--- src/rtl/reg_scoreboard_pkg.sv ---
// rtl/reg_scoreboard_pkg.sv - shared defaults and types for the register scoreboard
// Purpose: default index width, zero-register index and register index/vector types.
// Ports: none (package).
package reg_scoreboard_pkg;

  localparam int ADDR_W_DEF = 5;
  localparam int NREG_DEF   = 2**ADDR_W_DEF;
  localparam int ZR_IDX_DEF = NREG_DEF - 1;

  typedef logic [ADDR_W_DEF-1:0] reg_idx_t;
  typedef logic [NREG_DEF-1:0]   reg_vec_t;

endpackage

--- src/rtl/reg_scoreboard_dec.sv ---
// rtl/reg_scoreboard_dec.sv - N-to-2^N one-hot decoder with enable
// Purpose: purely combinational one-hot decode of i_sel, all-zero when i_en is low.
// Ports:
//   i_en     - decode enable
//   i_sel    - N-bit index
//   o_onehot - 2^N-bit one-hot result
module dec_n_en #(
  parameter int N = 5
) (
  input  logic            i_en,
  input  logic [N-1:0]    i_sel,
  output logic [2**N-1:0] o_onehot
);

  always_comb begin
    o_onehot = '0;
    if (i_en) o_onehot[i_sel] = 1'b1;
  end

endmodule

--- src/rtl/reg_scoreboard.sv ---
// rtl/reg_scoreboard.sv - register pending-write scoreboard with hazard detection
// Purpose: tracks one pending bit per architectural register between issue and
// writeback, flags operand stalls and keeps a registered population count.
// Ports:
//   clk, reset          - clock, synchronous active-high reset
//   set_en, set_addr    - issue of an instruction writing set_addr
//   clr_en, clr_addr    - writeback of clr_addr
//   rd_a, rd_b          - source operand indices
//   pending             - registered pending vector
//   hazard_a, hazard_b  - combinational stall flags per operand
//   count               - registered number of pending bits
//   full                - count equals NREG-1
module reg_scoreboard
  import reg_scoreboard_pkg::*;
#(
  parameter int ADDR_W = ADDR_W_DEF,
  parameter int NREG   = 2**ADDR_W,
  parameter int ZR_IDX = NREG - 1
) (
  input  logic              clk,
  input  logic              reset,
  input  logic              set_en,
  input  logic [ADDR_W-1:0] set_addr,
  input  logic              clr_en,
  input  logic [ADDR_W-1:0] clr_addr,
  input  logic [ADDR_W-1:0] rd_a,
  input  logic [ADDR_W-1:0] rd_b,
  output logic [NREG-1:0]   pending,
  output logic              hazard_a,
  output logic              hazard_b,
  output logic [ADDR_W:0]   count,
  output logic              full
);

  logic [2**ADDR_W-1:0] w_set_dec;
  logic [2**ADDR_W-1:0] w_clr_dec;
  logic [NREG-1:0]      w_mask;
  logic [NREG-1:0]      w_set;
  logic [NREG-1:0]      w_clr;
  logic [NREG-1:0]      w_next;
  logic                 w_inc;
  logic                 w_dec;
  logic [NREG-1:0]      r_pending;
  logic [ADDR_W:0]      r_count;

  dec_n_en #(.N(ADDR_W)) u_dec_set (
    .i_en     (set_en),
    .i_sel    (set_addr),
    .o_onehot (w_set_dec)
  );

  dec_n_en #(.N(ADDR_W)) u_dec_clr (
    .i_en     (clr_en),
    .i_sel    (clr_addr),
    .o_onehot (w_clr_dec)
  );

  // Zero register is never tracked; indices at or above NREG fall off the
  // top of the decoder output and are dropped by the truncation below.
  for (genvar g = 0; g < NREG; g++) begin : g_mask
    assign w_mask[g] = (g != ZR_IDX);
  end

  assign w_set  = w_set_dec[NREG-1:0] & w_mask;
  assign w_clr  = w_clr_dec[NREG-1:0] & w_mask;
  assign w_next = (r_pending & ~w_clr) | w_set;

  // Decoded vectors are one-hot, so at most one bit rises and one falls per cycle.
  // A set on an already-pending bit, or a clear overridden by set, is not a change.
  assign w_inc = |(w_set & ~r_pending);
  assign w_dec = |(w_clr & r_pending & ~w_set);

  always_ff @(posedge clk) begin
    if (reset) begin
      r_pending <= '0;
      r_count   <= '0;
    end else begin
      r_pending <= w_next;
      r_count   <= r_count + (ADDR_W+1)'(w_inc) - (ADDR_W+1)'(w_dec);
    end
  end

  // Same-cycle writeback of the operand releases the stall; a same-cycle
  // issue only shows up once it is registered.
  function automatic logic hz(input logic [NREG-1:0]   pv,
                              input logic [ADDR_W-1:0] rd,
                              input logic              cen,
                              input logic [ADDR_W-1:0] caddr);
    hz = 1'b0;
    if ((32'(rd) < NREG) && (32'(rd) != ZR_IDX))
      hz = pv[rd] & ~(cen && (caddr == rd));
  endfunction

  // Reset gating keeps stale pre-reset state from stalling or reporting full.
  assign hazard_a = ~reset & hz(r_pending, rd_a, clr_en, clr_addr);
  assign hazard_b = ~reset & hz(r_pending, rd_b, clr_en, clr_addr);
  assign full     = ~reset & (r_count == (ADDR_W+1)'(NREG - 1));

  assign pending = r_pending;
  assign count   = r_count;

endmodule

--- config.mk ---
export PLATFORM = ihp-sg13g2
export DESIGN_NAME = reg_scoreboard
export DESIGN_NICKNAME = d
export VERILOG_FILES = /design/src/rtl/reg_scoreboard_pkg.sv /design/src/rtl/reg_scoreboard_dec.sv /design/src/rtl/reg_scoreboard.sv
export SDC_FILE = /design/constraint.sdc
export NUM_CORES = 1
export LEC_CHECK = 0
export BUFFER_PORTS_ARGS = -buffer_cell sg13g2_buf_2
export CAP_MARGIN = 20
export CORE_MARGIN = 20
export CORE_UTILIZATION = 40
export DETAILED_ROUTE_END_ITERATION = 16
export GPL_ROUTABILITY_DRIVEN = 0
export GPL_TIMING_DRIVEN = 1
export PLACE_DENSITY = 0.7
export SLEW_MARGIN = 20
export SYNTH_ARGS = -nofsm -noshare
export SYNTH_HDL_FRONTEND = slang
export SYNTH_HIERARCHICAL = 1
export SYNTH_SLANG_ARGS = --single-unit
--- constraint.sdc ---
create_clock -name clk -period 1.39 [get_ports clk]
set_input_delay 0.0695 -clock clk [delete_from_list [all_inputs] [get_ports clk]]
set_output_delay 0.0695 -clock clk [all_outputs]
set_load 0.01 [all_outputs]
==> flow_metrics.env, run 1 <==
export IMPL_cts_num_sinks=37
export IMPL_cts_buffers=9
export IMPL_first_global_vias=3896
export IMPL_syn_cell_area_um2=5980
export IMPL_start_kind="primary input"
export IMPL_taps=0
export IMPL_start_util_pct=41.9
export IMPL_drt_vias_per_instance=5.94
export IMPL_layout_drive_gt1_share_pct=24.1
export IMPL_antenna_found_initial=0
export IMPL_wl_um=18300
export IMPL_skew_ns=0.00997
export IMPL_drv_fanout=0
export IMPL_tightest_slew_ns=0.275
export IMPL_violations="negative setup slack"
export IMPL_cp_required_ns=1.51
export IMPL_dp_hpwl_um=14800
export IMPL_grt_ovfl_total=0
export IMPL_hold_viol=0
export IMPL_dr_pass1_iters=4
export IMPL_p_leak_uw=0.399
export IMPL_drt_iter0_drc=340
export IMPL_layout_commonest_cell="buf_1"
export IMPL_power_density_nw_per_um2=290
export IMPL_fin_nets=708
export IMPL_clk_latency_ns=0.24
export IMPL_place_inst=654
export IMPL_critical_path_class="primary input to flip-flop"
export IMPL_max_stage_delay_ns=0.22
export IMPL_reg2regPathDepth=8
export IMPL_finalPower_uw=2490
export IMPL_fmax_ghz=0.643
export IMPL_vias=4071
export IMPL_port_buffers=63
export IMPL_ys_warn_count=5
export IMPL_worstHoldPathType="primary input to flip-flop"
export IMPL_rows=31
export IMPL_maxCapViolations=0
export IMPL_finalCritPeriodShare_pct=112
export IMPL_drt_drc_violations_left=0
export IMPL_grt_start_max_net_pins=9
export IMPL_syn_inst=409
export IMPL_finalCriticalPeriod_ns=1.55
export IMPL_slowest_stage="nand4_1"
export IMPL_slew_headroom_pct=89.0
export IMPL_critical_path_arrival_ns=1.67
export IMPL_route_metal3_wl_um=7800
export IMPL_syn2layout_area_growth_pct=43.6
export IMPL_syn_avg_cell_area_um2=14.6
export IMPL_wl_per_cell_um=26.8
export IMPL_die_h_um=162
export IMPL_peakVddDrop_v=0.00461
export IMPL_die_area_um2=26300
export IMPL_r2r_slack_ns=-0.08
export IMPL_wl_metal4_um=1420
export IMPL_grt_pass1_wl_um=27000
export IMPL_clockBufferDepth=2
export IMPL_status="finished with violations"
export IMPL_grt_use_total_pct=9.24
export IMPL_place_ws_ns=-0.374
export IMPL_die_w_um=162
export IMPL_ctsHtreeMaxLevel=3
export IMPL_rsz0062_at_grt="true"
export IMPL_drv_slew=0
export IMPL_layout_common_cells="buf_1, buf_2, nor2_1"
export IMPL_wl_metal2_um=9040
export IMPL_tritoncts="done"
export IMPL_worstHoldPathCells=3
export IMPL_finalSetupViolCount=6
export IMPL_fin_cells=685
export IMPL_clk_pin_slew_ns=0.06
export IMPL_crit_chain="buf_2, nand2b_2, buf_1, nor3_2, nand3b_1, nand4_1, nor4_2, nand3_1, buf_2, buf_1, nor3_2, or3_1, and3_1"
export IMPL_ios=65
export IMPL_clockRootBuffer="buf_4"
export IMPL_diodes=0
export IMPL_cts_hold_fix_buffers=0
export IMPL_cp_max_fo=5
export IMPL_antenna_left=0
export IMPL_crit_path_end_kind="flip-flop"
export IMPL_worst_slack_ns=-0.164
export IMPL_coreArea_um2=14300
==> where the power goes <==
| group | internal [uW] | switching, uW |
|---|---|---|
| logic | 237 | 241 |
| registers | 1470 | 16.8 |
| clock network | 244 | 285 |
==> layer usage <==
layer | share of wire, % | vias to the layer above | GRT usage (%)
Metal2 | 49 | 1832 | 23.7
Metal5 | 0.44 | - | 0
Metal1 | - | 2002 | -
Metal4 | 7.7 | 8 | 0.175
Metal3 | 43 | 229 | 14.2
==> path summary, 6_finish.rpt <==
check | startpoint | endpoint
worst max-delay path | set_addr[2] | count[2]$_SDFF_PP0_
worst min-delay path | reset | pending[25]$_SDFF_PP0_
worst max register to register | pending[14]$_SDFF_PP0_ | count[3]$_SDFF_PP0_
worst min register to register | pending[12]$_SDFF_PP0_ | pending[12]$_SDFF_PP0_
==> critical path, delay by kind of cell <==
kind	cells	cell delay [ns]
simple gates	9	1.21
buf+inv	4	0.40
==> metrics by stage <==
step | setup TNS, ns | area [um2] | hold WS [ns] | util (%)
finish | -0.744 | 8590 | 0.155 | 60.1
global route | -1.00 | 8590 | 0.167 | 60.1
detailed placement | -2.04 | 7990 | 0.332 | 55.9
floorplan | -0.490 | 6270 | 0.240 | -
global placement | -1.75 | 7990 | 0.336 | 55.9
CTS | -0.140 | 8390 | 0.150 | 58.7
==> final cells by class <==
class,count,area (um2)
clock buffer,9,131
multi-input combinational,315,3880
tie,38,276
clock inverter,3,16.3
timing repair buffer,247,2260
sequential,37,1830
inverter,36,196
fill,806,5700
==> flip-flops by register name (all words and copies together), names as in the netlist <==
signal and cells:
pending 31, count 6
==> repair_timing <==
item | in CTS | in global routing
resized for setup | 19 | 26
setup buffers | 11 | 8
setup endpoints to repair | 7 | 8
pin swaps | 15 | 12
Power figures use the tool's default switching activity.
==> run 2: changes to the inputs <==
--- a/config.mk
+++ b/config.mk
@@ -13,6 +13,7 @@
 export GPL_ROUTABILITY_DRIVEN = 0
 export GPL_TIMING_DRIVEN = 1
 export PLACE_DENSITY = 0.7
+export SETUP_SLACK_MARGIN = 0.15
 export SLEW_MARGIN = 20
 export SYNTH_ARGS = -nofsm -noshare
 export SYNTH_HDL_FRONTEND = slang
==> run 2 against run 1 <==
The run still ends with negative setup slack unresolved; combinational power is 2% higher; wire length is 2.0% lower; critical path depth unchanged; largest power group unchanged; sequential share of layout area is 0.29 points lower; critical path type unchanged; highest routed layer unchanged; critical endpoint unchanged; maximum frequency rose by 2.5%.
==> flow_metrics.env, run 2 (synthesis gave the netlist of run 1 again) <==
export IMPL_status="finished with violations"
export IMPL_violations="negative setup slack"
export IMPL_final_area_um2=8740
export IMPL_crit_chain="buf_2, nand2b_2, buf_2, nor3_1, nand3b_1, o21ai_1, nor4_2, nand3_1, buf_2, buf_1, nor3_2, or3_1, and3_1"
export IMPL_wl_per_cell_um=26.1
export IMPL_cp_max_fo=5
export IMPL_skew_ns=0.0119
export IMPL_finalCritPeriodShare_pct=109
export IMPL_ctsHtreeMaxLevel=3
export IMPL_r2r_start="pending[17]$_SDFF_PP0_"
export IMPL_hold_viol=0
export IMPL_drt_drc_violations_left=0
export IMPL_cts_buffers=9
export IMPL_antenna_found_initial=0
export IMPL_grt_use_total_pct=9.23
export IMPL_tns_ns=-0.639
export IMPL_taps=0
export IMPL_layout_common_cells="buf_1, buf_2, nor2_1"
export IMPL_critical_path_class="primary input to flip-flop"
export IMPL_worstHoldPathCells=3
export IMPL_cp_startpoint="set_addr[3]"
export IMPL_tightest_slew_ns=0.245
export IMPL_rr_endpoint="count[4]$_SDFF_PP0_"
export IMPL_drt_iter0_drc=292
export IMPL_clk_pin_slew_ns=0.04
export IMPL_coreArea_um2=14300
export IMPL_grt_start_max_net_pins=9
export IMPL_tritoncts="done"
export IMPL_clockBufferDepth=2
export IMPL_cts_hold_fix_buffers=0
export IMPL_antenna_left=0
export IMPL_grt_ovfl_total=0
export IMPL_r2r_slack_ns=-0.03
export IMPL_max_stage_delay_ns=0.19
export IMPL_rsz0062_at_grt="true"
export IMPL_drt_vias_per_instance=5.93
export IMPL_finalSetupViolCount=6
export IMPL_power_density_nw_per_um2=287
export IMPL_fin_nets=712
export IMPL_drv_fanout=0
export IMPL_fmax_ghz=0.659
export IMPL_critical_path_arrival_ns=1.63
export IMPL_finalPower_uw=2510
export IMPL_drv_slew=0
export IMPL_diodes=0
export IMPL_die_h_um=162
export IMPL_first_global_vias=3920
export IMPL_grt_pass1_wl_um=27200
export IMPL_clockRootBuffer="buf_4"
export IMPL_largest_register_ffs=31
export IMPL_reg2regPathDepth=8
export IMPL_cts_num_sinks=37
export IMPL_layout_drive_gt1_share_pct=27.3
export IMPL_cpMostUsedCell="buf_2"
export IMPL_peakVddDrop_v=0.00500
export IMPL_die_area_um2=26300
export IMPL_dp_hpwl_um=14400
export IMPL_start_kind="primary input"
export IMPL_die_w_um=162
export IMPL_crit_path_end="count[2]$_SDFF_PP0_"
export IMPL_start_util_pct=41.9
export IMPL_vias=4086
export IMPL_dr_pass1_iters=6
export IMPL_maxCapViolations=0
export IMPL_crit_path_end_kind="flip-flop"
export IMPL_slew_headroom_pct=90.2
export IMPL_port_buffers=63
export IMPL_worst_slack_ns=-0.126
export IMPL_clk_latency_ns=0.24
export IMPL_place_area_um2=7930
export IMPL_rows=31
export IMPL_ios=65
export IMPL_slowest_stage="nor3_1"
export IMPL_cp_required_ns=1.50
export IMPL_syn2layout_area_growth_pct=46.1
export IMPL_finalCriticalPeriod_ns=1.52
export IMPL_worstHoldPathType="primary input to flip-flop"
export IMPL_wl_um=18000
export IMPL_p_leak_uw=0.397
export IMPL_layout_commonest_cell="buf_1"
==> run 2: worst min-delay path by stage <==
stage	from	endpoint
detailed placement	pending[18]$_SDFF_PP0_	pending[18]$_SDFF_PP0_
CTS	reset	pending[10]$_SDFF_PP0_
finish	reset	pending[11]$_SDFF_PP0_
global placement	reset	pending[10]$_SDFF_PP0_
global route	reset	pending[10]$_SDFF_PP0_
floorplan	rd_a[1]	hazard_a
==> run 2: what timing repair did <==
item	CTS	global route
endpoints found under the setup margin	8	8
setup buffers	23	5
pin swaps	22	10
resized for setup	53	14
==> run 2: cell type report <==
cell class                      instances  area (um2)
Multi-Input combinational cell        315        3950
Clock buffer                            9         131
Timing Repair Buffer                  251        2350
Inverter                               36         196
Tie cell                               38         276
Fill cell                             784        5540
Clock inverter                          3        16.3
Sequential cell                        37        1830
==> run 2: critical path, delay by kind of cell <==
family          cells  cell delay (ns)
compound gates      1             0.07
buf+inv             4             0.38
simple gates        8             1.10
==> run 2: stage by stage <==
stage / hold WS [ns] / utilization, % / worst slack, ns / cells
after floorplan: 0.240 / - / -0.124 / 445
after global placement: 0.337 / 55.5 / -0.388 / 649
after detailed placement: 0.343 / 55.5 / -0.438 / 649
after CTS: 0.0961 / 60.3 / -0.0591 / 684
after global routing: 0.114 / 61.2 / -0.189 / 689
final: 0.115 / 61.2 / -0.126 / 689
==> run 2: per-layer routing <==
metal   routed length [um]  vias up  track usage [%]
Metal1                   -     2015                -
Metal2                8650     1831             23.2
Metal3                7890      231             14.6
Metal5                  84        -                0
Metal4                1330        9            0.192
==> run 2: where the power goes <==
group / switching [uW] / internal, uW / total, uW
registers: 17.8 / 1470 / 1490
clock network: 287 / 244 / 532
logic: 246 / 241 / 487
total: 551 / 1950 / 2510
==> run 3: changes to the inputs <==
--- a/config.mk
+++ b/config.mk
@@ -17,5 +17,4 @@
 export SLEW_MARGIN = 20
 export SYNTH_ARGS = -nofsm -noshare
 export SYNTH_HDL_FRONTEND = slang
-export SYNTH_HIERARCHICAL = 1
 export SYNTH_SLANG_ARGS = --single-unit
==> run 3 against run 2 <==
The flow still finishes with violations (negative setup slack); first-iteration DRC count rose by 25%; sequential share of layout area rose by 1.4 points; via count rose by 3.9%; critical endpoint is now count[3]$_SDFF_PP0_; flip-flop and latch count did not move; utilization fell by 6.1 points; sequential power barely moved; final cell count fell by 4.1%; register-to-register slack got worse by 0.13 ns; synthesized cell count rose by 2.0%.
==> flow_metrics.env, run 3 <==
export IMPL_drv_slew=0
export IMPL_clockBufferDepth=2
export IMPL_grt_pass1_wl_um=28600
export IMPL_r2r_slack_ns=-0.16
export IMPL_start_util_pct=41.1
export IMPL_die_h_um=164
export IMPL_cp_max_fo=5
export IMPL_synth_cell_type_count=35
export IMPL_gr_usage_metal2_pct=24.4
export IMPL_dr_pass1_iters=5
export IMPL_tns_ns=-0.748
export IMPL_die_w_um=164
export IMPL_maxCapViolations=0
export IMPL_layout_commonest_cell="buf_1"
export IMPL_drv_fanout=0
export IMPL_syn2layout_area_growth_pct=34.1
export IMPL_cts_num_sinks=37
export IMPL_yosys_top_cells_area="dfrbpq_1, mux4_1, nand4_1, a21oi_1, mux2_1"
export IMPL_peakVddDrop_v=0.00802
export IMPL_drt_iter0_drc=364
export IMPL_layout_common_cells="buf_1, buf_2, nand2_1"
export IMPL_tightest_slew_ns=0.259
export IMPL_gr_usage_metal4_pct=0.274
export IMPL_die_area_um2=26900
export IMPL_worstHoldPathType="primary input to flip-flop"
export IMPL_wl_metal4_um=1490
export IMPL_max_stage_delay_ns=0.22
export IMPL_layout_drive_gt1_share_pct=23.6
export IMPL_cts_buffers=9
export IMPL_largest_register_ffs=31
export IMPL_worst_slack_ns=-0.158
export IMPL_tritoncts="done"
export IMPL_diodes=0
export IMPL_finalCriticalPeriod_ns=1.55
export IMPL_dp_hpwl_um=16000
export IMPL_route_metal3_wl_um=8390
export IMPL_fin_nets=683
export IMPL_rows=32
export IMPL_antenna_left=0
export IMPL_synthTopCellsByCount="nand2_1, dfrbpq_1, a21oi_1, nand4_1, nor2_1"
export IMPL_synth_top_cell_area_share_pct=29.5
export IMPL_syn_avg_cell_area_um2=14.8
export IMPL_clk_pin_slew_ns=0.05
export IMPL_violations="negative setup slack"
export IMPL_path_buf_inv=2
export IMPL_place_inst=644
export IMPL_drt_drc_violations_left=0
export IMPL_yosys_register_bits=37
export IMPL_ios=65
export IMPL_finalPower_uw=2510
export IMPL_wl_um=19300
export IMPL_grt_start_max_net_pins=9
export IMPL_hold_viol=0
export IMPL_start_kind="flip-flop"
export IMPL_port_buffers=63
export IMPL_syn_cell_area_um2=6150
export IMPL_status="finished with violations"
export IMPL_ys_warn_count=1
export IMPL_finalSetupViolCount=7
export IMPL_finalCritPeriodShare_pct=111
export IMPL_ys_seq_area_share_pct=29.5
export IMPL_critical_path_class="flip-flop to flip-flop"
export IMPL_ctsHtreeMaxLevel=3
export IMPL_skew_ns=0.00805
export IMPL_rsz0062_at_grt="true"
export IMPL_path_delay_family="simple AND/OR/NAND/NOR gates"
export IMPL_cpMostUsedCell="mux2_1"
export IMPL_first_global_vias=4054
export IMPL_drt_vias_per_instance=6.42
export IMPL_crit_chain="mux2_1, nor2_2, o21ai_1, nand4_1, nor4_2, buf_2, buf_1, nand3b_1, mux2_1, mux2_1"
export IMPL_wl_per_cell_um=29.2
export IMPL_crit_path_end_kind="flip-flop"
export IMPL_fillerInstances=901
export IMPL_vias=4246
export IMPL_synth_top_flop_cell="dfrbpq_1"
export IMPL_fmax_ghz=0.646
export IMPL_synth_largest_area_cell="dfrbpq_1"
export IMPL_syn_inst=417
export IMPL_fin_cells=661
export IMPL_power_density_nw_per_um2=305
export IMPL_use_metal3_pct=15.0
export IMPL_p_leak_uw=0.456
export IMPL_slowest_stage="nor4_2"
export IMPL_critical_path_arrival_ns=1.66
export IMPL_top_usage_layer="Metal2"
export IMPL_synthMostInstantiatedCell="nand2_1"
export IMPL_clk_latency_ns=0.23
export IMPL_grt_ovfl_total=0
export IMPL_antenna_found_initial=0
export IMPL_clockRootBuffer="buf_4"
export IMPL_slew_headroom_pct=89.7
export IMPL_grt_use_total_pct=9.64
export IMPL_taps=0
export IMPL_wl_metal2_um=9360
export IMPL_coreArea_um2=15000
export IMPL_cp_required_ns=1.50
run 3: logic make-up (layout without fill, tap and decap cells):
kind of cell	count (synthesis)	in the layout	synth area share, %
buffers and inverters	39	247	7.40
multiplexers	35	35	16.2
flip-flops	37	37	29.5
AND/OR/NAND/NOR	226	226	33.7
XOR/XNOR	12	12	2.83
other	2	38	0.236
AO/OA/AOI/OAI	66	66	10.2
run 3: cell type report:
cell class	instances	area (um2)	area share [%]
clock inverter	3	16.3	0.198
tie	38	276	3.34
inverter	6	34.5	0.418
multi-input combinational	339	3930	47.6
sequential	37	1840	22.3
clock buffer	10	138	1.67
timing repair buffer	228	2020	24.4
run 3: what timing repair did:
| item | CTS | global route |
|---|---|---|
| gates cloned | 0 | 0 |
| resized for setup | 18 | 36 |
| setup buffers | 1 | 3 |
| pin swaps | 2 | 5 |
| setup endpoints to repair | 8 | 9 |
| hold buffers | 0 | 0 |
run 3: final timing paths:
path,endpoint,start,cells past startpoint
hold reg to reg,count[4]$_SDFF_PP0_,count[4]$_SDFF_PP0_,2
setup reg to reg,count[3]$_SDFF_PP0_,pending[2]$_SDFF_PP0_,10
setup / recovery,count[3]$_SDFF_PP0_,pending[2]$_SDFF_PP0_,10
hold / removal,pending[1]$_SDFF_PP0_,reset,2
run 3: report_power, final:
group	switching (uW)	total (uW)	internal, uW
clock	283	536	252
combinational	250	488	237
sequential	17.3	1490	1470
run 3: through the flow:
step | setup WS, ns | instance area [um2] | hold slack, ns | utilization [%]
6_report | -0.158 | 8250 | 0.0499 | 55.1
5_1_grt | -0.242 | 8250 | 0.0331 | 55.1
4_1_cts | -0.148 | 8070 | 0.0368 | 53.9
3_5_place_dp | -0.383 | 7840 | 0.281 | 52.3
3_3_place_gp | -0.343 | 7840 | 0.281 | 52.3
2_1_floorplan | 0.0107 | 6460 | 0.227 | -
run 3: worst reg2reg max path: cells and delay by family (launching register included):
| kind | cells | stage delay [ns] |
|---|---|---|
| compound gates | 1 | 0.11 |
| mux | 3 | 0.39 |
| simple gates | 4 | 0.50 |
| flops | 1 | 0.20 |
| buf+inv | 2 | 0.23 |
run 3: per-layer routing:
layer / share of wire (%) / vias to the layer above
Metal1: - / 2011
Metal2: 48 / 1976
Metal3: 43 / 248
Metal4: 7.7 / 11
Metal5: 0.37 / -
